$ cat config.mk
export PLATFORM = ihp-sg13g2
export DESIGN_NAME = uart_rx_8n1
export DESIGN_NICKNAME = d
export VERILOG_FILES = /design/src/rtl/uart_pkg.sv /design/src/rtl/sync2ff.sv /design/src/rtl/uart_rx_8n1.sv
export SDC_FILE = /design/constraint.sdc
export NUM_CORES = 1
export LEC_CHECK = 0
export ABC_AREA = 1
export BUFFER_PORTS_ARGS = -buffer_cell sg13g2_buf_1
export CAP_MARGIN = 10
export CORE_MARGIN = 20
export CORE_UTILIZATION = 30
export DETAILED_ROUTE_END_ITERATION = 8
export GPL_ROUTABILITY_DRIVEN = 0
export PLACE_DENSITY_LB_ADDON = 0.1
export SYNTH_ARGS = -nofsm -noshare
export SYNTH_HDL_FRONTEND = slang
export SYNTH_HIERARCHICAL = 1
export SYNTH_SLANG_ARGS = --single-unit
$ cat constraint.sdc
create_clock -name clk -period 2.9 [get_ports clk]
set_input_delay 0.58 -clock clk [delete_from_list [all_inputs] [get_ports clk]]
set_output_delay 0.58 -clock clk [all_outputs]
set_load 0.03 [all_outputs]
$ cat src/rtl/uart_pkg.sv
`default_nettype none
// ============================================================================
// Module      : uart_pkg
// Description : Shared UART definitions used by the receive and transmit
//               sides: FSM state encodings and the data-bits-per-frame count.
// Revision    : 1.0  initial release
// ============================================================================
package uart_pkg;

  typedef enum logic [2:0] {
    IDLE      = 3'd0,
    START     = 3'd1,
    DATA      = 3'd2,
    STOP      = 3'd3,
    WAIT_HIGH = 3'd4
  } uart_state_e;

  localparam int DATA_BITS = 8;

endpackage
`default_nettype wire

$ cat src/rtl/sync2ff.sv
`default_nettype none
// ============================================================================
// Module      : sync2ff
// Description : Two-flop synchronizer for a single asynchronous input bit.
//               Both flops reset to RST_VAL so the output shows the line's
//               idle level straight out of reset.
// Ports       : clk  - destination clock
//               rst  - asynchronous active-high reset
//               d_i  - asynchronous input
//               q_o  - synchronized output (2 clocks of latency)
// Revision    : 1.0  initial release
// ============================================================================
module sync2ff #(
  parameter logic RST_VAL = 1'b1
) (
  input  logic clk,
  input  logic rst,
  input  logic d_i,
  output logic q_o
);

  logic meta_q;
  logic sync_q;

  always_ff @(posedge clk or posedge rst) begin
    if (rst) begin
      meta_q <= RST_VAL;
      sync_q <= RST_VAL;
    end else begin
      meta_q <= d_i;
      sync_q <= meta_q;
    end
  end

  assign q_o = sync_q;

endmodule
`default_nettype wire

$ cat src/rtl/uart_rx_8n1.sv
`default_nettype none
// ============================================================================
// Module      : uart_rx_8n1
// Description : UART 8N1 receiver. Synchronizes rx, detects the start edge,
//               samples each bit mid-period using an internal bit-period
//               counter and delivers each good byte with a one-cycle strobe.
// Ports       : clk         - system clock, rising edge
//               rst         - asynchronous active-high reset
//               rx          - serial line, idle high, asynchronous
//               rxbyte      - last correctly framed byte (LSB first on line)
//               rxdone      - one-cycle pulse when rxbyte is updated
//               framing_err - level, last frame had a low stop bit
//               busy        - high whenever the receiver is not idle
// Options     : UART_RX_MAJORITY_EN - when defined, every bit sample is the
//               2-of-3 majority of the synchronized line over the sample
//               cycle and the two cycles before it.
// Revision    : 1.0  initial release
// ============================================================================
module uart_rx_8n1
  import uart_pkg::*;
#(
  parameter int              SIZE  = 10,
  parameter logic [SIZE-1:0] LIMIT = 10'd625
) (
  input  logic       clk,
  input  logic       rst,
  input  logic       rx,
  output logic [7:0] rxbyte,
  output logic       rxdone,
  output logic       framing_err,
  output logic       busy
);

  localparam logic [SIZE-1:0] CNT_ONE  = SIZE'(1);
  // Start bit is checked half a period in so later samples land mid-bit.
  localparam logic [SIZE-1:0] HALF_END = (LIMIT >> 1) - CNT_ONE;
  localparam logic [SIZE-1:0] BIT_END  = LIMIT - CNT_ONE;
  localparam logic [2:0]      LAST_BIT = 3'(DATA_BITS - 1);

  logic rxs;
  logic sample;

  sync2ff #(
    .RST_VAL (1'b1)
  ) u_rx_sync (
    .clk (clk),
    .rst (rst),
    .d_i (rx),
    .q_o (rxs)
  );

`ifdef UART_RX_MAJORITY_EN
  // Two previous rxs values; together with the current rxs they form the
  // three-cycle window voted on at each sample point.
  logic [1:0] hist_q;

  always_ff @(posedge clk or posedge rst) begin
    if (rst) begin
      hist_q <= 2'b11;
    end else begin
      hist_q <= {hist_q[0], rxs};
    end
  end

  assign sample = (rxs & hist_q[0]) | (rxs & hist_q[1]) | (hist_q[0] & hist_q[1]);
`else
  assign sample = rxs;
`endif

  uart_state_e          state_q, state_d;
  logic [SIZE-1:0]      cnt_q, cnt_d;
  logic [2:0]           bit_q, bit_d;
  logic [DATA_BITS-1:0] shift_q, shift_d;
  logic [7:0]           rxbyte_q, rxbyte_d;
  logic                 rxdone_q, rxdone_d;
  logic                 ferr_q, ferr_d;

  always_ff @(posedge clk or posedge rst) begin
    if (rst) begin
      state_q  <= IDLE;
      cnt_q    <= '0;
      bit_q    <= '0;
      shift_q  <= '0;
      rxbyte_q <= 8'h00;
      rxdone_q <= 1'b0;
      ferr_q   <= 1'b0;
    end else begin
      state_q  <= state_d;
      cnt_q    <= cnt_d;
      bit_q    <= bit_d;
      shift_q  <= shift_d;
      rxbyte_q <= rxbyte_d;
      rxdone_q <= rxdone_d;
      ferr_q   <= ferr_d;
    end
  end

  always_comb begin
    state_d  = state_q;
    cnt_d    = cnt_q;
    bit_d    = bit_q;
    shift_d  = shift_q;
    rxbyte_d = rxbyte_q;
    rxdone_d = 1'b0;
    ferr_d   = ferr_q;

    case (state_q)
      IDLE: begin
        if (!rxs) begin
          state_d = START;
          cnt_d   = '0;
          ferr_d  = 1'b0;
        end
      end

      START: begin
        if (cnt_q == HALF_END) begin
          cnt_d = '0;
          if (!sample) begin
            state_d = DATA;
            bit_d   = '0;
          end else begin
            // Line went back high before mid-start: treat as a glitch.
            state_d = IDLE;
          end
        end else begin
          cnt_d = cnt_q + CNT_ONE;
        end
      end

      DATA: begin
        if (cnt_q == BIT_END) begin
          cnt_d   = '0;
          shift_d = {sample, shift_q[DATA_BITS-1:1]};
          bit_d   = bit_q + 3'd1;
          if (bit_q == LAST_BIT) begin
            state_d = STOP;
          end
        end else begin
          cnt_d = cnt_q + CNT_ONE;
        end
      end

      STOP: begin
        if (cnt_q == BIT_END) begin
          cnt_d = '0;
          if (sample) begin
            rxbyte_d = shift_q;
            rxdone_d = 1'b1;
            state_d  = IDLE;
          end else begin
            ferr_d  = 1'b1;
            state_d = WAIT_HIGH;
          end
        end else begin
          cnt_d = cnt_q + CNT_ONE;
        end
      end

      WAIT_HIGH: begin
        // A held-low line (break) must return high before a new start
        // edge can be recognised.
        cnt_d = '0;
        if (rxs) begin
          state_d = IDLE;
        end
      end

      default: begin
        state_d = IDLE;
        cnt_d   = '0;
      end
    endcase
  end

  assign rxbyte      = rxbyte_q;
  assign rxdone      = rxdone_q;
  assign framing_err = ferr_q;
  assign busy        = (state_q != IDLE);

endmodule
`default_nettype wire
==> run_results.csv, run 1 <==
group,metric,value,unit
critical_path,crit_arrival,0.81,ns
sta,setup_ws,1.51,ns
placed_design,place_hpwl,3880,um
detailed_routing,num_vias,1377,
detailed_routing,drtIter0Drc,55,
critical_path,worst-path-max-fanout,7,
finish,drive_gt1_share,13.3,%
synth,synth_fp_nets,211,
hold_path,hold_path_class,"flop to flop",
sta,skew,0.00537,ns
sta,slew_headroom,87.5,%
clock_tree,clock-root-buffer,"buf_4",
power,p_seq_share,61.3,%
synth,ys_ff_latch,36,
outcome,outcome,"finished, final reports clean",
sta,fmax,718,MHz
global_routing,globalRouteOverflowTotal,0,
clock_tree,cts-resized-gates,0,
global_routing,antenna_found_initial,0,
floorplanning,start_util,31.6,%
synth,syn_avg_cell_area,15.4,um^2
sta,hold_ws,0.197,ns
global_routing,grt_util_all_layers,3.75,%
finish,fin_nets,242,
sta,slew_viol_final,0,
floorplanning,num_rows,26,
sta,fin_crit_sh,48.0,%
floorplanning,die_h,143,um
detailed_routing,wl_per_cell,21.4,um
synth,synth_area_leaders,"dfrbpq_1 (55%), nand2_1 (10%), o21ai_1 (6.2%)",
finish,layout_common_cells,"nand2_1 (45), dfrbpq_1 (36), buf_1 (23)",
clock_tree,cts_tree,"done",
power,leakage,422,nW
job,cap_viol_max_count,0,
synth,ys_seq_area_share,55.0,%
synth,yosys.area.top_type_share,55.0,%
clock_tree,post-cts-setup-buffers,0,
synth,synth_flop_cell,"dfrbpq_1",
critical_path,startpoint_type,"flop",
critical_path,crit_path_max_incr_delay,0.24,ns
clock_tree,clkSinkCount,36,
sta,drv_fanout,0,
power,p_sw_share,25.4,%
power,pwr-share-comb,19.3,%
synth,yosys.area.top_type,"dfrbpq_1",
detailed_routing,wl,5160,um
finish,area_growth_syn_to_layout,8.77,%
sta,finalSetupViolCount,0,
floorplanning,tapCellCount,0,
global_routing,grt_max_degree,9,
clock_tree,hold_buffers,0,
critical_path,path_cells,"nor2_1 > nand2_1 > buf_1",
sta,fin_crit,1.39,ns
floorplanning,core,10100,um^2
synth,syn_inst,208,
placed_design,portBuffers,13,
power,p_int,0.913,mW
critical_path,reg2reg_slack,1.65,ns
critical_path,endpoint_kind,"output port",
power,pwr-share-clk,19.3,%
detailed_routing,firstDrtPassIters,4,
clock_tree,worstSkewPairLatency,0.23,ns
finish,final_common_cell,"nand2_1",
clock_tree,path_clk_slew,0.04,ns
synth,netlist_area,3210,um^2
clock_tree,cts_max_path_buffers,2,
placed_design,place_worst_setup_slack,1.37,ns
critical_path,crit_slowest_cell,"dfrbpq_1",
detailed_routing,drc,0,
floorplanning,die_w,143,um
clock_tree,numCtsBuffers,9,
sta,setup_tns,0,ns
finish,diodes,0,
global_routing,grt_pass1_vias,1423,
sta,grt_setup_unrepaired,"no",
critical_path,worstPathRequired,2.32,ns
power,switchingPower,0.312,mW
power,power_density,351,nW/um^2
detailed_routing,vias_per_cell,5.71,
floorplanning,die_area,20600,um^2
synth,ys_warn_count,4,
sta,worst_pin_slew,0.313,ns
sta,hold_violations,0,
floorplanning,ioPinCount,14,
power,power,1.23,mW
power,peakVddDrop,0.00318,V
critical_path,crit_type,"flop to output port",
detailed_routing,ant_nets,0,
clock_tree,htreeDepth,3,
global_routing,grt_first_pass_wirelength,8120,um
synth,synth_cell_types,23,
[registers in the layout, summed over array words and instances, names as in the netlist]
name,cells
cnt_q,10
rxbyte,8
shift_q,8
bit_q,3
state_q,3
framing_err,1
rxdone,1
u_rx_sync/meta_q,1
u_rx_sync/q_o,1
[stage by stage]
step	util, %	cell area (um^2)	std cells
floorplan	-	3210	208
global placement	32.9	3340	228
detailed placement	32.9	3340	228
CTS	34.4	3490	241
global route	34.4	3490	241
finish	34.4	3490	241
[worst paths after layout]
check	from	endpoint	cells after the start
worst max register to register	state_q[1]	rxbyte[0]	8
worst min-delay path	u_rx_sync/meta_q	u_rx_sync/q_o	0
min in group asynchronous	rst	u_rx_sync/meta_q	2
worst max-delay path	state_q[0]	busy	3
max in group asynchronous	rst	rxbyte[6]	4
worst min register to register	u_rx_sync/meta_q	u_rx_sync/q_o	0
[kinds of logic after synthesis]
logic type | after synthesis | share of synthesized area, %
buffers and inverters | 31 | 6.73
flip-flops | 36 | 55.0
AO/OA/AOI/OAI | 30 | 8.48
multiplexers | 1 | 0.566
XOR/XNOR | 2 | 0.905
AND/OR/NAND/NOR | 108 | 28.3
[final cells by class]
class | instances | area (um^2)
clock buffers | 9 | 131
clock inverters | 4 | 21.8
inverters | 28 | 178
repair buffers | 23 | 167
flip-flops and latches | 36 | 1760
multi-input cells | 141 | 1230
fillers | 687 | 6650
[worst max-delay path, delay by kind of cell (launching register included)]
| kind | cells | cell delay [ns] |
|---|---|---|
| flip-flops | 1 | 0.24 |
| AND/OR/NAND/NOR | 2 | 0.20 |
| buffers and inverters | 1 | 0.14 |
[power by group through the flow]
stage          clock network [mW]  registers (mW)  logic (mW)
5_1_grt                     0.265           0.754       0.269
2_1_floorplan                   0           0.754       0.180
3_5_place_dp                    0           0.759       0.243
4_1_cts                     0.249           0.751       0.242
6_report                    0.237           0.752       0.237
3_3_place_gp                    0           0.760       0.248
[routing by layer]
layer,GRT usage [%],routed length (um),up-vias
Metal5,0,0,-
Metal4,0,53,0
Metal3,6.64,2510,8
Metal2,8.55,2590,611
Metal1,-,-,758
[Yosys cell counts, types with 2 or more instances]
cell type / count
nand3b_1: 2
nor3_1: 5
nand2b_1: 2
nand3_1: 18
inv_4: 2
buf_4: 2
nand2_2: 6
nor2_2: 6
nor2b_1: 4
inv_1: 18
xnor2_1: 2
nor2_1: 16
a21oi_1: 8
inv_2: 8
nand2_1: 45
o21ai_1: 22
dfrbpq_1: 36
(Power assumes the default switching activity.)
==> inputs of run 2 (changes only) <==
clock period = 1.15 ns   (was 2.9 ns; I/O delays follow)
==> run 2 against run 1 <==
  * Clock skew grew 0.0010 ns
  * Count of clock-buffer cells in the layout unchanged
  * Sequential power increased to 2.5 times the previous value
  * Critical path depth rose by 1
  * Design area is 5.2% higher
  * Via count grew 4.0%
  * Utilization up 1.8 points
  * Critical endpoint unchanged
  * Sequential share of layout area decreased by 2.4 points
  * Final cell count up 6.6%
  * Combinational power grew to 2.9 times the previous value
  * Non-clock buffer count up 16
  * Clock power increased to 2.6 times the previous value
==> run_results.csv, run 2 (synthesis results as in run 1) <==
group,metric,value,unit
outcome,outcome,"finished, final reports clean",
finish,num-fill-cells,664,
sta,finalSetupViolCount,0,
sta,slew_viol_final,0,
power,power_density,866,nW/um^2
floorplanning,num_rows,26,
sta,slew_headroom,92.3,%
critical_path,crit_arrival,0.83,ns
global_routing,globalRouteOverflowTotal,0,
floorplanning,tapCellCount,0,
finish,largest_register_ffs,10,
finish,drive_gt1_share,16.7,%
clock_tree,clock-root-buffer,"buf_4",
placed_design,place_inst,242,
clock_tree,cts_max_path_buffers,2,
clock_tree,worstSkewPairLatency,0.23,ns
placed_design,place_hpwl,4080,um
floorplanning,ioPinCount,14,
finish,area_growth_syn_to_layout,14.4,%
sta,drv_fanout,0,
finish,regMostFlops,"cnt_q",
sta,hold_ws,0.109,ns
clock_tree,htreeDepth,3,
placed_design,placed_area,3490,um^2
global_routing,grt_pass1_vias,1465,
global_routing,grt_util_all_layers,3.85,%
critical_path,endpoint_kind,"output port",
sta,skew,0.00640,ns
power,peakVddDrop,0.00670,V
global_routing,antenna_found_initial,0,
clock_tree,numCtsBuffers,9,
clock_tree,clkSinkCount,36,
detailed_routing,firstDrtPassIters,4,
placed_design,portBuffers,13,
detailed_routing,wl,5340,um
detailed_routing,drtIter0Drc,60,
sta,fmax,942,MHz
finish,final_util,36.2,%
finish,layout_common_cells,"nand2_1 (45), dfrbpq_1 (35), buf_1 (30)",
critical_path,cpMostUsedCell,"buf_1",
floorplanning,die_h,143,um
detailed_routing,ant_nets,0,
critical_path,worstPathRequired,0.92,ns
critical_path,reg2reg_depth,8,
sta,grt_setup_unrepaired,"yes",
global_routing,grt_max_degree,9,
job,cap_viol_max_count,0,
sta,fin_crit_sh,92.3,%
critical_path,crit_path_max_incr_delay,0.22,ns
hold_path,hold_path_class,"input pin to flop",
hold_path,hold_path_depth,2,
critical_path,crit_slowest_cell,"dfrbpq_1",
finish,diodes,0,
finish,final_common_cell,"nand2_1",
detailed_routing,wl_per_cell,20.8,um
detailed_routing,drc,0,
finish,fin_nets,258,
global_routing,grt_first_pass_wirelength,8490,um
detailed_routing,vias_per_cell,5.57,
floorplanning,die_area,20600,um^2
critical_path,startpoint_type,"flop",
sta,worst_pin_slew,0.194,ns
clock_tree,cts_tree,"done",
critical_path,path_cells,"nor2_1 > buf_1 > nand2_1 > buf_1",
sta,fin_crit,1.06,ns
floorplanning,core,10100,um^2
clock_tree,path_clk_slew,0.04,ns
sta,hold_violations,0,
floorplanning,die_w,143,um
detailed_routing,num_vias,1432,
critical_path,worst-path-max-fanout,4,
power,leakage,415,nW
floorplanning,start_util,31.6,%
finish,fin_area,3670,um^2
finish,finalNonFillerCells,257,
critical_path,crit_type,"flop to output port",
==> run 2: metal layers <==
| layer | wire (um) | track usage (%) | share of wire [%] |
|---|---|---|---|
| Metal3 | 2600 | 6.53 | 49 |
| Metal2 | 2700 | 9.17 | 51 |
| Metal4 | 41 | 0 | 0.77 |
| Metal5 | 0 | 0 | 0 |
==> run 2: worst max-delay path, delay by kind of cell, from the launching register on <==
family	cells	cell delay, ns
buffers and inverters	2	0.24
DFF	1	0.22
and+or+nand+nor	2	0.14
==> run 2: cell type report <==
cell class                      count  area, um^2  area share (%)
Clock buffer                        9         131            3.56
Clock inverter                      4        21.8           0.593
Multi-Input combinational cell    141        1240            33.8
Timing Repair Buffer               39         336            9.14
Inverter                           28         178            4.84
Sequential cell                    36        1770            48.1
==> run 2: where the power goes <==
group          total (mW)  internal (mW)  switching [mW]
Sequential           1.89           1.83          0.0642
Combinational       0.677          0.244           0.433
Clock               0.607          0.297           0.310
==> run 2: path summary, 6_finish.rpt <==
kind                                   from  slack [ns]               end
max in group asynchronous               rst        0.51         rxbyte[6]
hold / removal                           rx        0.11  u_rx_sync/meta_q
setup reg to reg                   cnt_q[0]        0.10         rxbyte[4]
min in group asynchronous               rst        0.21     u_rx_sync/q_o
hold reg to reg            u_rx_sync/meta_q        0.19     u_rx_sync/q_o
setup / recovery                 state_q[2]        0.09              busy
==> run 2: through the flow <==
step	power (mW)	setup slack (ns)	setup TNS (ns)
6_report	3.18	0.0886	0
5_1_grt	3.35	-0.0147	-0.0441
4_1_cts	3.21	0.0605	0
3_5_place_dp	2.59	0.0862	0
3_3_place_gp	2.61	0.0607	0
2_1_floorplan	2.35	0.123	0
==> run 2: what timing repair did <==
| action | in CTS | in global routing |
|---|---|---|
| setup buffers | 0 | 2 |
| endpoints found under the hold margin | 0 | 0 |
| hold buffers | 0 | 0 |
| resized for setup | 0 | 3 |
| endpoints found under the setup margin | 0 | 10 |
==> inputs of run 3 (changes only) <==
BUFFER_PORTS_ARGS = not set   (was -buffer_cell sg13g2_buf_1)
DONT_BUFFER_PORTS = 1   (was not set)
SYNTH_HIERARCHICAL = not set   (was 1)
==> run 3 against run 2 <==
  * Sequential share of layout area up 0.56 points
  * Global-route usage up 0.084 points
  * Critical path depth grew 4
  * Hold slack got worse by 0.055 ns
  * Largest power group unchanged
  * Count of clock-buffer cells in the layout stayed put
==> run_results.csv, run 3 <==
group,metric,value,unit
finish,multi_input_area,1240,um^2
critical_path,reg2reg_depth,8,
critical_path,endpoint_kind,"flop",
synth,synth_most_common_cell,"nand2_1",
critical_path,worstSetupEndpoint,"rxbyte[0]",
finish,fin_area,3640,um^2
critical_path,reg2reg_slack,0.07,ns
global_routing,grt_pass1_vias,1458,
finish,layout_common_cells,"nand2_1 (45), dfrbpq_1 (33), inv_1 (29)",
sta,hold_violations,0,
critical_path,timing.rr.start,"cnt_q[4]",
finish,drive_gt1_share,16.1,%
clock_tree,htreeDepth,3,
placed_design,placed_area,3360,um^2
critical_path,cp_top_family,"simple AND/OR/NAND/NOR gates",
critical_path,crit_slowest_cell,"dfrbpq_1",
sta,finalSetupViolCount,0,
synth,synth_xor_area_share,0.914,%
detailed_routing,num_vias,1402,
sta,worst_pin_slew,0.207,ns
critical_path,rr_endpoint,"rxbyte[0]",
finish,final_common_cell,"nand2_1",
clock_tree,path_clk_slew,0.04,ns
power,peakVddDrop,0.00928,V
sta,fin_crit_sh,94.0,%
sta,slew_headroom,91.7,%
detailed_routing,wl_per_cell,20.8,um
clock_tree,numCtsBuffers,9,
detailed_routing,firstDrtPassIters,4,
finish,seq_area,1770,um^2
synth,synth_cell_types,22,
placed_design,place_hpwl,4050,um
floorplanning,num_rows,26,
sta,slew_viol_final,0,
critical_path,startpoint_type,"flop",
global_routing,grt_first_pass_wirelength,8550,um
synth,synth-compound-area-share,7.71,%
critical_path,crit_type,"flop to flop",
outcome,outcome,"finished, final reports clean",
sta,setup_ws,0.0693,ns
clock_tree,cts_tree,"done",
critical_path,worstPathRequired,1.26,ns
synth,ys_seq_area_share,55.5,%
placed_design,portBuffers,0,
synth,yosys-top-cells-count,"nand2_1 (47), dfrbpq_1 (36), nor2_1 (28)",
synth,ys_ff_latch,36,
detailed_routing,drc,0,
synth,synth_simple_gate_area_share,28.8,%
synth,syn_avg_cell_area,15.1,um^2
floorplanning,die_h,143,um
synth,ys_warn_count,1,
detailed_routing,wl,5300,um
detailed_routing,vias_per_cell,5.50,
job,cap_viol_max_count,0,
critical_path,crit_arrival,1.19,ns
critical_path,worst-path-max-fanout,8,
floorplanning,core,10100,um^2
hold_path,hold_path_class,"input pin to flop",
critical_path,crit_path_max_incr_delay,0.20,ns
floorplanning,ioPinCount,14,
power,power_density,857,nW/um^2
floorplanning,start_util,31.5,%
placed_design,place_worst_setup_slack,0.0498,ns
clock_tree,worstSkewPairLatency,0.23,ns
clock_tree,clock-root-buffer,"buf_4",
sta,drv_fanout,0,
sta,fin_crit,1.08,ns
floorplanning,tapCellCount,0,
critical_path,cpMostUsedCell,"nand2_2",
global_routing,globalRouteOverflowTotal,0,
finish,largest_register_ffs,10,
global_routing,grt_util_all_layers,3.94,%
clock_tree,clkSinkCount,36,
critical_path,critPathLaunch,"cnt_q[4]",
detailed_routing,ant_nets,0,
sta,setup_tns,0,ns
power,leakage,411,nW
global_routing,grt_max_degree,9,
synth,netlist_area,3180,um^2
finish,fin_nets,256,
synth,syn_inst,210,
critical_path,worstSetupPathDepth,8,
synth,yosys.area.top_type_share,55.5,%
finish,num-fill-cells,682,
synth,synth_area_leaders,"dfrbpq_1 (56%), nand2_1 (11%), nor2_1 (6.4%)",
floorplanning,die_area,20400,um^2
global_routing,antenna_found_initial,0,
finish,area_growth_syn_to_layout,14.4,%
floorplanning,die_w,143,um
critical_path,path_cells,"nand2_2 > nor2_2 > nand3_1 > buf_1 > inv_2 > nand2_2 > buf_4 > mux2_2",
sta,fmax,925,MHz
synth,synth_flop_cell,"dfrbpq_1",
detailed_routing,drtIter0Drc,86,
synth,synth_fp_nets,213,
finish,diodes,0,
synth,synthMuxAreaShare,0.628,%
synth,yosys.area.top_type,"dfrbpq_1",
sta,grt_setup_unrepaired,"yes",
synth,synth_comb_area_leader,"simple AND/OR/NAND/NOR gates",
sta,skew,0.00619,ns
clock_tree,cts_max_path_buffers,2,
critical_path,crit_buf_inv,3,
finish,regMostFlops,"cnt_q",
==> run 3: kinds of logic after synthesis <==
group / count (synthesis)
AO/OA/AOI/OAI: 27
XOR/XNOR: 2
flip-flops: 36
buffers and inverters: 31
multiplexers: 1
AND/OR/NAND/NOR: 113
==> run 3: how the worst min path moves through the flow <==
stage / start / endpoint / slack (ns) / cells past startpoint
after floorplan: u_rx_sync.meta_q / u_rx_sync.q_o / 0.18 / 0
after global placement: u_rx_sync.meta_q / u_rx_sync.q_o / 0.18 / 0
after detailed placement: u_rx_sync.meta_q / u_rx_sync.q_o / 0.18 / 0
after CTS: rx / u_rx_sync.meta_q / 0.04 / 1
after global routing: rx / u_rx_sync.meta_q / 0.03 / 1
final: rx / u_rx_sync.meta_q / 0.05 / 1
==> run 3: power by group <==
| group | switching (mW) | internal [mW] |
|---|---|---|
| sequential | 0.0480 | 1.82 |
| combinational | 0.419 | 0.227 |
| clock | 0.306 | 0.297 |
| total | 0.774 | 2.34 |
==> run 3: layer usage <==
metal	part of all wire, %	wire [um]	up-vias	global-route usage (%)
Metal5	0	0	-	0
Metal4	1.2	61	0	0
Metal3	48	2550	10	7.04
Metal2	51	2680	605	8.89
Metal1	-	-	787	-
==> run 3: layout make-up <==
cell class | count | area share (%)
multi-input cells | 143 | 34.2
clock inverters | 4 | 0.599
flip-flops and latches | 36 | 48.7
inverters | 28 | 4.34
repair buffers | 35 | 8.58
clock buffers | 9 | 3.59
==> run 3: through the flow <==
step	utilization [%]	power [mW]	hold slack (ns)	instances
6_report	36.0	3.12	0.0536	255
5_1_grt	36.0	3.30	0.0271	255
4_1_cts	34.8	3.09	0.0367	245
3_5_place_dp	33.3	2.47	0.184	232
3_3_place_gp	33.3	2.49	0.184	232
2_1_floorplan	-	2.28	0.184	210
==> run 3: what timing repair did <==
item	in CTS	in global routing
hold buffers	0	0
setup buffers	0	10
gates resized for setup	0	16
setup endpoints to repair	0	19
